## config.mk

```make
export PLATFORM = ihp-sg13g2
export DESIGN_NAME = line_burst_adaptor
export DESIGN_NICKNAME = d
export VERILOG_FILES = /design/src/rtl/line_burst_adaptor.sv
export SDC_FILE = /design/constraint.sdc
export NUM_CORES = 1
export LEC_CHECK = 0
export BUFFER_PORTS_ARGS = -buffer_cell sg13g2_buf_2
export CORE_UTILIZATION = 50
export DETAILED_ROUTE_END_ITERATION = 8
export GPL_ROUTABILITY_DRIVEN = 0
export PLACE_DENSITY = 0.86
export RECOVER_POWER = 25
export SETUP_SLACK_MARGIN = 0.5
export SKIP_LAST_GASP = 1
export SYNTH_ARGS = -nofsm -noshare
export SYNTH_HDL_FRONTEND = slang
export SYNTH_SLANG_ARGS = --single-unit
```

## constraint.sdc

```tcl
create_clock -name clk -period 15.9 [get_ports clk]
set_input_delay 1.59 -clock clk [delete_from_list [all_inputs] [get_ports clk]]
set_output_delay 1.59 -clock clk [all_outputs]
set_load 0.01 [all_outputs]
```

## src/rtl/line_burst_adaptor.sv

```systemverilog
// Bridges a wide cache line port to a narrow burst memory port: read fills and writebacks.
// Optional critical-word-first reads: define LINE_BURST_ADAPTOR_CRIT_WORD_FIRST_EN.
module line_burst_adaptor #(
  parameter int unsigned s_line  = 256,
  parameter int unsigned s_burst = 64
) (
  input  logic               clk,
  input  logic               rst,
  // cache side
  input  logic [s_line-1:0]  line_i,
  output logic [s_line-1:0]  line_o,
  input  logic [31:0]        address_i,
  input  logic               read_i,
  input  logic               write_i,
  output logic               resp_o,
  // memory side
  input  logic [s_burst-1:0] burst_i,
  output logic [s_burst-1:0] burst_o,
  output logic [31:0]        address_o,
  output logic               read_o,
  output logic               write_o,
  input  logic               resp_i
);

  localparam int unsigned num_beats  = s_line / s_burst;
  localparam int unsigned BeatW      = (num_beats > 1) ? $clog2(num_beats) : 1;
  localparam int unsigned LineBytes  = s_line / 8;
  localparam int unsigned BurstBytes = s_burst / 8;
  localparam int unsigned OffLo      = $clog2(BurstBytes);
  localparam logic [31:0] LineMask   = ~(LineBytes - 1);
  localparam logic [31:0] BurstMask  = ~(BurstBytes - 1);

  typedef enum logic [1:0] {StIdle, StRdBurst, StWrBurst, StDone} state_e;

  state_e             state_q;
  logic [BeatW-1:0]   beat_q;
  logic [BeatW-1:0]   cnt_q;
  logic [s_line-1:0]  buf_q;

  logic [BeatW-1:0]   beat_nxt;
  logic               last_beat;
  logic [BeatW-1:0]   rd_start;
  logic [31:0]        rd_addr;

  // beat_q is the line offset being transferred; cnt_q counts accepted beats,
  // which differ only when a read starts mid-line.
  assign beat_nxt  = beat_q + BeatW'(1);
  assign last_beat = (cnt_q == BeatW'(num_beats - 1));

`ifdef LINE_BURST_ADAPTOR_CRIT_WORD_FIRST_EN
  assign rd_start = BeatW'(address_i >> OffLo);
  assign rd_addr  = address_i & BurstMask;
`else
  assign rd_start = '0;
  assign rd_addr  = address_i & LineMask;
`endif

  always_ff @(posedge clk or posedge rst) begin
    if (rst) begin
      state_q   <= StIdle;
      beat_q    <= '0;
      cnt_q     <= '0;
      buf_q     <= '0;
      line_o    <= '0;
      burst_o   <= '0;
      address_o <= '0;
      read_o    <= 1'b0;
      write_o   <= 1'b0;
      resp_o    <= 1'b0;
    end else begin
      case (state_q)
        StIdle: begin
          resp_o <= 1'b0;
          // Write has priority; a concurrent read is picked up on a later pass through idle.
          if (write_i) begin
            buf_q     <= line_i;
            address_o <= address_i & LineMask;
            beat_q    <= '0;
            cnt_q     <= '0;
            burst_o   <= line_i[s_burst-1:0];
            write_o   <= 1'b1;
            state_q   <= StWrBurst;
          end else if (read_i) begin
            address_o <= rd_addr;
            beat_q    <= rd_start;
            cnt_q     <= '0;
            read_o    <= 1'b1;
            state_q   <= StRdBurst;
          end
        end

        StRdBurst: begin
          if (resp_i) begin
            line_o[s_burst*beat_q +: s_burst] <= burst_i;
            beat_q <= beat_nxt;
            cnt_q  <= cnt_q + BeatW'(1);
            if (last_beat) begin
              read_o  <= 1'b0;
              resp_o  <= 1'b1;
              state_q <= StDone;
            end
          end
        end

        StWrBurst: begin
          if (resp_i) begin
            beat_q  <= beat_nxt;
            cnt_q   <= cnt_q + BeatW'(1);
            burst_o <= buf_q[s_burst*beat_nxt +: s_burst];
            if (last_beat) begin
              write_o <= 1'b0;
              resp_o  <= 1'b1;
              state_q <= StDone;
            end
          end
        end

        StDone: begin
          resp_o  <= 1'b0;
          state_q <= StIdle;
        end

        default: begin
          state_q <= StIdle;
        end
      endcase
    end
  end

endmodule

```

==> results of run 1 <==
## cell usage after synthesis
library cell     count
sg13g2_nand2b_1     19
sg13g2_buf_8        56
sg13g2_nor3_1        4
sg13g2_and2_1        3
sg13g2_tielo         1
sg13g2_buf_2        15
sg13g2_nand3b_1      1
sg13g2_o21ai_1      68
sg13g2_nand2_1      40
sg13g2_nor3_2        1
sg13g2_a22oi_1      48
sg13g2_or2_1         2
sg13g2_mux2_1      556
sg13g2_mux4_1       48
sg13g2_nand2b_2      1
sg13g2_inv_4         1
sg13g2_a221oi_1     18
sg13g2_buf_4        26
sg13g2_inv_1        50
sg13g2_buf_1        17
sg13g2_buf_16        4
sg13g2_xnor2_1       1
sg13g2_nand3_1       3
sg13g2_nor2_1        6
sg13g2_dfrbpq_1    612
sg13g2_nor2_2        2
sg13g2_a21oi_1      25
sg13g2_nor2b_1       3
## layer usage
| metal | routed length [µm] | global-route usage | vias to the layer above | share of wire |
|---|---|---|---|---|
| Metal1 | - | - | 8285 | - |
| Metal4 | 2514 | 0.001928 | 2 | 0.023 |
| Metal5 | 19 | 0 | - | 0.00017 |
| Metal3 | 50340 | 0.1976 | 357 | 0.46 |
| Metal2 | 56430 | 0.2870 | 8399 | 0.52 |
## metrics by stage
step / utilization / instance area [µm²] / std cells
floorplan: - / 46710 / 1635
global placement: 0.5704 / 52660 / 2457
detailed placement: 0.5704 / 52660 / 2457
CTS: 0.6182 / 57070 / 2555
global route: 0.6143 / 56710 / 2555
finish: 0.6143 / 56710 / 2555
## state kept, by name (all words and copies together), names as in the netlist
register   cells
address_o     27
beat_q         2
buf_q        256
burst_o       64
cnt_q          2
line_o       256
read_o         1
resp_o         1
state_q        2
write_o        1
## where the power goes
group          switching (W)  internal (W)  total [W]
logic               0.000604      0.000730    0.00133
registers           0.000276       0.00302    0.00330
clock network       0.000451      0.000886    0.00134
## layout by cell type, fill, tap and decap left out
| cell | Yosys | routed |
|---|---|---|
| sg13g2_a21oi_1 | 25 | 25 |
| sg13g2_nor2b_1 | 3 | 3 |
| sg13g2_o21ai_1 | 68 | 68 |
| sg13g2_nor2_1 | 6 | 7 |
| sg13g2_nand2b_1 | 19 | 19 |
| sg13g2_inv_1 | 50 | 50 |
| sg13g2_or2_1 | 2 | 2 |
| sg13g2_nand2b_2 | 1 | 1 |
| sg13g2_mux2_1 | 556 | 556 |
| sg13g2_mux4_1 | 48 | 48 |
| sg13g2_nor3_1 | 4 | 5 |
| sg13g2_dfrbpq_1 | 612 | 612 |
| sg13g2_buf_1 | 17 | 430 |
| sg13g2_tielo | 1 | 5 |
| sg13g2_inv_4 | 1 | 2 |
| sg13g2_nand2_1 | 40 | 40 |
| sg13g2_xnor2_1 | 1 | 1 |
| sg13g2_buf_16 | 4 | 97 |
| sg13g2_buf_2 | 15 | 510 |
| sg13g2_a221oi_1 | 18 | 18 |
| sg13g2_a22oi_1 | 48 | 48 |
| sg13g2_nand3_1 | 3 | 3 |
| sg13g2_nand3b_1 | 1 | 1 |
| sg13g2_and2_1 | 3 | 3 |
| sg13g2_nor2_2 | 2 | 1 |
## logic make-up (layout without fill, tap and decap cells)
| group | after synthesis | in the layout | synth area share |
|---|---|---|---|
| DFF | 612 | 612 | 0.6423 |
| other | 1 | 5 | 0.0001555 |
| xor gates and xnor gates | 1 | 1 | 0.0003110 |
| AOI/OAI and AO/OA | 159 | 159 | 0.03483 |
| buffers and inverters | 169 | 1089 | 0.05190 |
| and+or+nand+nor | 85 | 85 | 0.01516 |
| muxes | 604 | 604 | 0.2553 |
## cell type report
| type | instances | area share |
|---|---|---|
| Clock inverter | 1 | 0.0001920 |
| Inverter | 51 | 0.004991 |
| Sequential cell | 612 | 0.5286 |
| Multi-Input combinational cell | 849 | 0.2514 |
| Clock buffer | 97 | 0.07758 |
| Tie cell | 5 | 0.0006398 |
| Timing Repair Buffer | 940 | 0.1366 |
## worst paths after layout
check / start / to / slack [ns] / cells after the start
setup / recovery: resp_i / line_o[213]$_DFFE_PP0P_ / 12.43 / 9
hold / removal: resp_o$_DFFE_PP0P_ / resp_o$_DFFE_PP0P_ / 0.29 / 2
setup reg to reg: state_q[1]$_DFFE_PP0P_ / line_o[213]$_DFFE_PP0P_ / 13.49 / 9
hold reg to reg: resp_o$_DFFE_PP0P_ / resp_o$_DFFE_PP0P_ / 0.29 / 2
max in group asynchronous: rst / buf_q[199]$_DFFE_PP0P_ / 12.54 / 9
min in group asynchronous: rst / line_o[226]$_DFFE_PP0P_ / 1.57 / 2
## worst min-delay path, delay by kind of cell (launching register included)
family / cells / cell delay [ns]
buffers and inverters: 1 / 0.04
AO/OA/AOI/OAI: 1 / 0.05
flip-flops: 1 / 0.17
==> metrics.txt, run 1 <==
endpoint type of the worst setup path register; initial antenna violation count 0; max-fanout violation count 1; worst slew margin relative to its limit 0.6734; Final setup violation count 0; count of fill cells added during filler insertion between 4000 and 5000; cell with the most instances on the worst path sg13g2_buf_1; kind of critical path in -> reg; Max stage delay on crit path a little over 0.3 ns; number of register bits inferred by synthesis 612; worst path setup slack after routing between 10 and 15 ns; number of synthesis warnings 1; number of buffer cells added on primary ports ~700; Max Cap Viol 0; number of hold violations in the final report 0; violations in the final reports max-fanout violations; Achievable Freq 288.3 MHz; tap cells 0; total power of the final layout 0.005971 W; class of the most critical hold timing path reg -> reg; required time at the endpoint of the critical path about 16 ns; Starting DRT DRC Count approximately 1100; GRT Residual Overflow 0; number of vias after detailed routing approximately 17000; number of DRC violations after detailed routing 0; number of nets in the layout slightly below 3000; critical path peak fanout 8; number of ports placed on the die boundary 712; global-route wire length before repair 157600 µm; number of nets still failing antenna checks after routing 0; clock sink total slightly above 600; total length of routed wires between 100000 and 150000 µm; via count normalized by instance count 6.670; root buffer selected by CTS sg13g2_buf_16; CTS tree built; reported leakage power between 2000 and 3000 nW; Clock Skews between 0.02 and 0.03 ns; synthesis-to-finish area growth 21.50%; cells resized by post-CTS repair 0; multi-input combinational cell area 14260 µm²; DRT Pass-1 Iters 4; run status complete, but fails checks; fraction of layout instances using a drive strength above 1 0.2391; CP Launch Type input pin; initial core utilization 0.5056; Bufs and invs on worst path 6; top cells by area in the synthesized netlist sg13g2_dfrbpq_1, sg13g2_mux2_1, sg13g2_mux4_1; cell type with the largest total area after synthesis sg13g2_dfrbpq_1; Max rail drop VDD approximately 1.6 mV; worst path arrival time between 3 and 4 ns; hpwl dp roughly 86000 µm; Clock Latency Late Sink between 0.3 and 0.4 ns; flip-flop and latch area between 20000 and 30000 µm²; Pins Over Slew Limit 0; dominant delay contributor by cell family on the critical path buffers and inverters; portion of the post-synthesis area used by sequential elements 0.6423; GRT Util Overall 0.1196; largest net degree at the start of global routing 17; Tcrit/Tclk final 0.2181; CP max stage cell sg13g2_buf_1; placeable core region just over 90000 µm²; Die Y 340.5 µm; power density normalized to cell area roughly 110 nW/µm²; Worst-Margin Slew 0.8188 ns; die boundary width 340.5 µm; number of instances in the synthesized netlist 1631; Antenna Cells 0; hold buffer count at CTS 0; clock-pin slew on the worst setup and hold paths 0.03 ns; RSZ-0062 raised after global routing no; count of cell types in the netlist 28; cell area after synthesis approximately 47000 µm²; post-synth top area share 0.6423; setup bufs post-CTS 0; number of global-route vias before repair between 15000 and 20000; depth of the CTS H-tree 4; time the worst path needs with I/O delays and setup ~3.5 ns; worst slack after detailed placement 12.12 ns; maximum buffer depth of the clock tree 3; Setup TNS Final 0 ns; hold slack final approximately 0.3 ns; standard-cell row count 80; crit path cell chain buf_1, nand3_1, nor2_1, buf_1, buf_1, buf_1, buf_1, buf_1, mux2_1; die area approximately 120000 µm²; average wire per cell in the routed design 42.78 µm; mean instance size in the synthesized netlist between 20 and 30 µm²; number of buffers added by the clock tree synthesis step 94
No activity file was read; power rests on OpenSTA's default activity.
==> run 2, diff against run 1 <==
- clock period: 15.9 -> 3.5 ns (I/O delays scaled with it)
==> run 2 against run 1 <==
The flow still finishes with violations (max-fanout violations); sequential power rose to 4.6 times the previous value; die area stayed put; clock skew grew 0.031 ns; critical path type is now reg -> reg; critical path depth is 2 lower; hold slack lost 0.095 ns; global-route usage about the same; combinational power rose to 4.8 times the previous value; cell area grew 3.7%; largest power group unchanged; count of clock-buffer cells in the layout did not move; worst setup slack lost 11 ns; register-to-register slack got worse by 12 ns.
==> metrics.txt, run 2 (synthesis results as in run 1) <==
power density normalized to cell area 470.4 nW/µm² (+350%); Achievable Freq about 450 MHz; total length of routed wires 119100 µm (+9.0%); registers with the highest flip-flop counts buf_q: 256 flops, line_o: 256 flops, burst_o: 64 flops; worst path setup slack after routing 1.292 ns (-11.14 ns); Routed Metal2 length 61910 µm (+9.7%); switching power as a share of total power 0.2297 (+0.006881); GRT Residual Overflow 0 (unchanged); run status complete, but fails checks; clock sink total 612 (unchanged); sequential fraction of design power 0.545 (-0.007); worst slew margin relative to its limit 0.6213 (-0.05216); class of the most critical hold timing path in -> reg; Die Y 340.5 µm (unchanged); critical path peak fanout 8 (unchanged); root buffer selected by CTS sg13g2_buf_16; setup bufs post-CTS 0 (unchanged); via count normalized by instance count 6.885 (+3.2%); synthesis-to-finish area growth 25.96%; CTS tree built; Clock Skews 0.05672 ns (+0.03144 ns); Final setup violation count 0 (unchanged); clock-pin slew on the worst setup and hold paths 0.02 ns (about the same); CP max stage cell sg13g2_buf_1; Detail Route Metal3 WL 52270 µm (+3.8%); worst slack after detailed placement 1.240 ns (-10.88 ns); number of nets still failing antenna checks after routing 0 (unchanged); depth of the CTS H-tree 4 (unchanged); global-route wire length before repair 157900 µm (+0.21%); number of ports placed on the die boundary 712 (unchanged); maximum buffer depth of the clock tree 3 (unchanged); crit path cell chain buf_1, buf_1, buf_1, buf_1, mux4_1, inv_1, o21ai_1; number of DRC violations after detailed routing 0 (unchanged); endpoint type of the worst setup path register; reported leakage power 2689 nW (-1.4%); commonest cells after routing, fill and taps aside sg13g2_buf_2, sg13g2_dfrbpq_1, sg13g2_mux2_1; fraction of layout instances using a drive strength above 1 0.3045 (+0.06532); number of hold violations in the final report 0 (unchanged); top metal layer carrying routed signals Metal5; Setup TNS Final 0 ns (unchanged); time the worst path needs with I/O delays and setup around 2.2 ns; max-fanout violation count 1 (unchanged); largest net degree at the start of global routing 17 (unchanged); standard-cell row count 80 (unchanged); average wire per cell in the routed design 44.65 µm (+4.4%); Max stage delay on crit path 0.43 ns (+0.12 ns); dominant delay contributor by cell family on the critical path buffers and inverters; Tcrit/Tclk final 0.6309; kind of critical path reg -> reg; portion of total power attributed to the clock network 0.221 (-0.003); number of nets in the layout 3022 (+3.8%); Pins Over Slew Limit 0 (unchanged); die area 116000 µm² (unchanged); internal power 0.02130 W (+360%); tap cells 0 (unchanged); DRT Pass-1 Iters 5 (+1); initial core utilization 0.5056 (unchanged); Max Cap Viol 0 (unchanged); hpwl dp 85340 µm (-0.29%); Metal4 Wirelength 4903 µm (+95%); Bufs and invs on worst path 5 (-1); Worst-Margin Slew 0.9496 ns (+0.1308 ns); required time at the endpoint of the critical path 3.72 ns (-12.40 ns); number of global-route vias before repair 18420 (+0.44%); die boundary width 340.5 µm (unchanged); Clock Latency Late Sink 0.37 ns (+0.02 ns); Max rail drop VDD 7.365 mV (+360%); number of vias after detailed routing 18360 (+7.7%); net switching power 0.006355 W (+380%); number of buffers added by the clock tree synthesis step 94 (unchanged); portion of total power attributed to combinational logic 0.233 (+0.010); initial antenna violation count 0 (unchanged); Antenna Cells 0 (unchanged); violations in the final reports max-fanout violations; worst path arrival time 2.43 ns (-1.26 ns); cell with the most instances on the worst path sg13g2_buf_1; Starting DRT DRC Count 1452 (+29%); GRT Util Overall 0.1193 (-0.0003318); placeable core region 92320 µm² (unchanged); RSZ-0062 raised after global routing no; number of buffer cells added on primary ports 701 (unchanged); CP Launch Type register; most common cell after layout, fill and taps aside sg13g2_buf_2
-- run 2: changes by cell type in the layout (fill, tap and decap cells not counted) --
cell                  change
sg13g2_inv_1              +1
sg13g2_buf_2            +198
sg13g2_buf_4              +1
sg13g2_nor2_2             +1
sg13g2_nor3_2             +1
sg13g2_buf_8              +1
sg13g2_inv_4              -1
sg13g2_nor2_1             -1
sg13g2_nor3_1             -1
sg13g2_buf_1            -185
sg13g2_dlygate4sd3_1     +97
-- run 2: path summary, 6_finish.rpt --
check / start / to / slack [ns] / cells past startpoint
min in group asynchronous: rst / line_o[91]$_DFFE_PP0P_ / 0.63 / 3
max in group asynchronous: rst / address_o[12]$_DFFE_PP0P_ / 1.82 / 7
max: beat_q[0]$_DFFE_PP0P_ / burst_o[36]$_DFFE_PP0P_ / 1.29 / 7
min: line_i[173] / buf_q[173]$_DFFE_PP0P_ / 0.20 / 2
min reg2reg: burst_o[4]$_DFFE_PP0P_ / burst_o[4]$_DFFE_PP0P_ / 0.28 / 2
max reg2reg: beat_q[0]$_DFFE_PP0P_ / burst_o[36]$_DFFE_PP0P_ / 1.29 / 7
-- run 2: worst reg2reg max path: cells and delay by family, from the launching register on --
kind | cells | stage delay [ns]
flip-flops | 1 | 0.21
buffers and inverters | 5 | 1.50
AO/OA/AOI/OAI | 1 | 0.06
multiplexers | 1 | 0.34
-- run 2: layout make-up --
cell class                 count  area [µm²]
sequential                   612       29980
tie                            5       36.29
clock buffer                  97        4400
timing repair buffer        1052        9823
inverter                      51       277.6
multi-input combinational    849       14270
clock inverter                 1       10.89
fill                        3765       33520
-- run 2: repair_timing --
action | in CTS | in global routing
gates resized for setup | 0 | 0
hold buffers | 0 | 97
hold endpoints to repair | 0 | 205
-- run 2: per-layer routing --
metal | track usage | vias to the layer above
Metal5 | 0 | -
Metal4 | 0.001928 | 2
Metal3 | 0.1972 | 670
Metal2 | 0.2859 | 9169
Metal1 | - | 8522
-- run 2: stage by stage --
step,power (W),hold slack (ns),utilization,std cells,instance area (µm²)
6_report,0.02766,0.1980,0.6369,2667,58800
5_1_grt,0.02850,0.003502,0.6369,2667,58800
4_1_cts,0.02730,0.1451,0.6199,2570,57230
3_5_place_dp,0.02112,0.2749,0.5722,2472,52820
3_3_place_gp,0.02083,0.2786,0.5722,2472,52820
2_1_floorplan,0.01878,0.2860,-,1635,46720
-- run 2: power groups by stage --
| stage | registers [W] | logic (W) | clock network, W |
|---|---|---|---|
| 2_1_floorplan | 0.0148 | 0.00394 | 0 |
| 4_1_cts | 0.0150 | 0.00623 | 0.00609 |
| 3_5_place_dp | 0.0150 | 0.00612 | 0 |
| 3_3_place_gp | 0.0149 | 0.00594 | 0 |
| 5_1_grt | 0.0153 | 0.00685 | 0.00638 |
| 6_report | 0.0151 | 0.00645 | 0.00612 |
==> run 3, diff against run 2 <==
- clock period: 3.5 -> 2.3 ns (I/O delays scaled with it)
==> run 3 against run 2 <==
The run still ends with max-fanout violations unresolved; maximum frequency grew 28%; via count grew 4.2%; clock power grew 53%; highest routed layer unchanged.
==> metrics.txt, run 3 (synthesis results as in run 1) <==
run status complete, but fails checks; violations in the final reports max-fanout violations; placed instance count 2492 (+0.81%); global-route wire length before repair 160900 µm (+1.9%); total length of routed wires 126600 µm (+6.3%); number of DRC violations after detailed routing 0 (unchanged); instance area after placement 53300 µm² (+0.90%); average wire per cell in the routed design 46.34 µm (+3.8%); registers with the highest flip-flop counts buf_q: 256 flops, line_o: 256 flops, burst_o: 64 flops; RSZ-0062 raised after global routing no; Achievable Freq 580.8 MHz (+28%); endpoint type of the worst setup path register; fraction of layout instances using a drive strength above 1 0.3105 (+0.006047); number of nets still failing antenna checks after routing 0 (unchanged); root buffer selected by CTS sg13g2_buf_16; Final setup violation count 0 (unchanged); Routed Metal2 length 65840 µm (+6.3%); clock sink total 612 (unchanged); Final Instance Count excl. Fillers 2732 (+2.4%); number of vias after detailed routing 19140 (+4.2%); commonest cells after routing, fill and taps aside sg13g2_buf_2, sg13g2_dfrbpq_1, sg13g2_mux2_1; Worst-Margin Slew 0.5443 ns (-0.4053 ns); reported leakage power 2660 nW (-1.1%); top metal layer carrying routed signals Metal5; net switching power 0.009949 W (+57%); setup bufs post-CTS 0 (unchanged); internal power 0.03256 W (+53%); GRT Residual Overflow 0 (unchanged); depth of the CTS H-tree 4 (unchanged); via count normalized by instance count 7.006 (+1.8%); time the worst path needs with I/O delays and setup 1.722 ns (-0.4862 ns); Max stage delay on crit path 0.30 ns (-0.13 ns); initial antenna violation count 1 (+1); GRT Util Overall 0.1221 (+0.002873); maximum buffer depth of the clock tree 3 (unchanged); max-fanout violation count 1 (unchanged); CP Launch Type register; power density normalized to cell area 708.8 nW/µm² (+51%); cell with the most instances on the worst path sg13g2_buf_1; sequential fraction of design power 0.541 (-0.004); clock-pin slew on the worst setup and hold paths 0.03 ns (about the same); Setup TNS Final 0 ns (unchanged); die boundary width 340.5 µm (unchanged); Metal4 Wirelength 6720 µm (+37%); switching power as a share of total power 0.2340 (+0.004278); number of ports placed on the die boundary 712 (unchanged); Clock Skews 0.04602 ns (-0.01070 ns); CP max stage cell sg13g2_buf_1; number of buffers added by the clock tree synthesis step 94 (unchanged); Pins Over Slew Limit 0 (unchanged); critical path peak fanout 8 (unchanged); DRT Pass-1 Iters 5 (unchanged); required time at the endpoint of the critical path 2.52 ns (-1.20 ns); crit path cell chain buf_2, buf_1, buf_1, buf_1, mux4_1, inv_1, o21ai_1; portion of total power attributed to the clock network 0.221 (about the same); number of hold violations in the final report 0 (unchanged); number of global-route vias before repair 18570 (+0.85%); Tcrit/Tclk final 0.7487 (+0.1178); Bufs and invs on worst path 5 (unchanged); synthesis-to-finish area growth 28.50%; Max Cap Viol 0 (unchanged); Max rail drop VDD 11.87 mV (+61%); register-to-register setup slack 0.58 ns (-0.71 ns); tap cells 0 (unchanged); standard-cell row count 80 (unchanged); Detail Route Metal3 WL 53970 µm (+3.3%); worst path arrival time 1.94 ns (-0.49 ns); placeable core region 92320 µm² (unchanged); Clock Latency Late Sink 0.36 ns (about the same); portion of total power attributed to combinational logic 0.238 (+0.005); Starting DRT DRC Count 1660 (+14%); Die Y 340.5 µm (unchanged); most common cell after layout, fill and taps aside sg13g2_buf_2; class of the most critical hold timing path in -> reg; CTS tree built; number of buffer cells added on primary ports 701 (unchanged); number of nets in the layout 3086 (+2.1%); initial core utilization 0.5056 (unchanged); largest net degree at the start of global routing 17 (unchanged); kind of critical path reg -> reg; dominant delay contributor by cell family on the critical path buffers and inverters; hpwl dp 86840 µm (+1.8%); post-route design area 59980 µm² (+2.0%); worst slew margin relative to its limit 0.7829 (+0.1617); die area 116000 µm² (unchanged)
run 3: worst paths after layout:
kind,start,endpoint,cells after the start
setup / recovery,beat_q[1]$_DFFE_PP0P_,burst_o[35]$_DFFE_PP0P_,7
hold / removal,address_i[24],address_o[24]$_DFFE_PP0P_,2
setup reg to reg,beat_q[1]$_DFFE_PP0P_,burst_o[35]$_DFFE_PP0P_,7
hold reg to reg,burst_o[1]$_DFFE_PP0P_,burst_o[1]$_DFFE_PP0P_,2
max in group asynchronous,rst,line_o[253]$_DFFE_PP0P_,6
min in group asynchronous,rst,line_o[152]$_DFFE_PP0P_,3
run 3: per-layer routing:
metal | track usage | vias to the layer above
Metal1 | - | 8652
Metal2 | 0.2930 | 9640
Metal3 | 0.2011 | 840
Metal4 | 0.002873 | 9
Metal5 | 0 | -
run 3: area by class of cell:
| type | count | area (µm²) |
|---|---|---|
| Antenna cell | 1 | 5.443 |
| Sequential cell | 612 | 29980 |
| Clock buffer | 97 | 4400 |
| Tie cell | 5 | 36.29 |
| Clock inverter | 1 | 10.89 |
| Fill cell | 3612 | 32340 |
| Timing Repair Buffer | 1116 | 11000 |
| Inverter | 51 | 283.0 |
| Multi-Input combinational cell | 849 | 14270 |
run 3: power groups by stage:
stage	Sequential (W)	Clock [W]	Combinational (W)
detailed placement	0.0229	0	0.00946
global placement	0.0227	0	0.00919
floorplan	0.0226	0	0.00600
finish	0.0230	0.00939	0.0101
CTS	0.0228	0.00927	0.00963
global route	0.0233	0.00976	0.0107
run 3: timing repair:
| action | CTS | global route |
|---|---|---|
| resized for setup | 0 | 1 |
| endpoints found under the hold margin | 0 | 262 |
| hold buffers | 0 | 141 |
| setup endpoints to repair | 0 | 2 |
run 3: stage by stage:
step	power [W]	worst slack (ns)	hold WS (ns)	util
6_report	0.04252	0.5781	0.08999	0.6497
5_1_grt	0.04375	0.5153	-0.001903	0.6497
4_1_cts	0.04174	0.6723	0.006134	0.6251
3_5_place_dp	0.03231	0.6227	0.2765	0.5773
3_3_place_gp	0.03187	0.6534	0.2726	0.5773
2_1_floorplan	0.02858	0.5269	0.2860	-
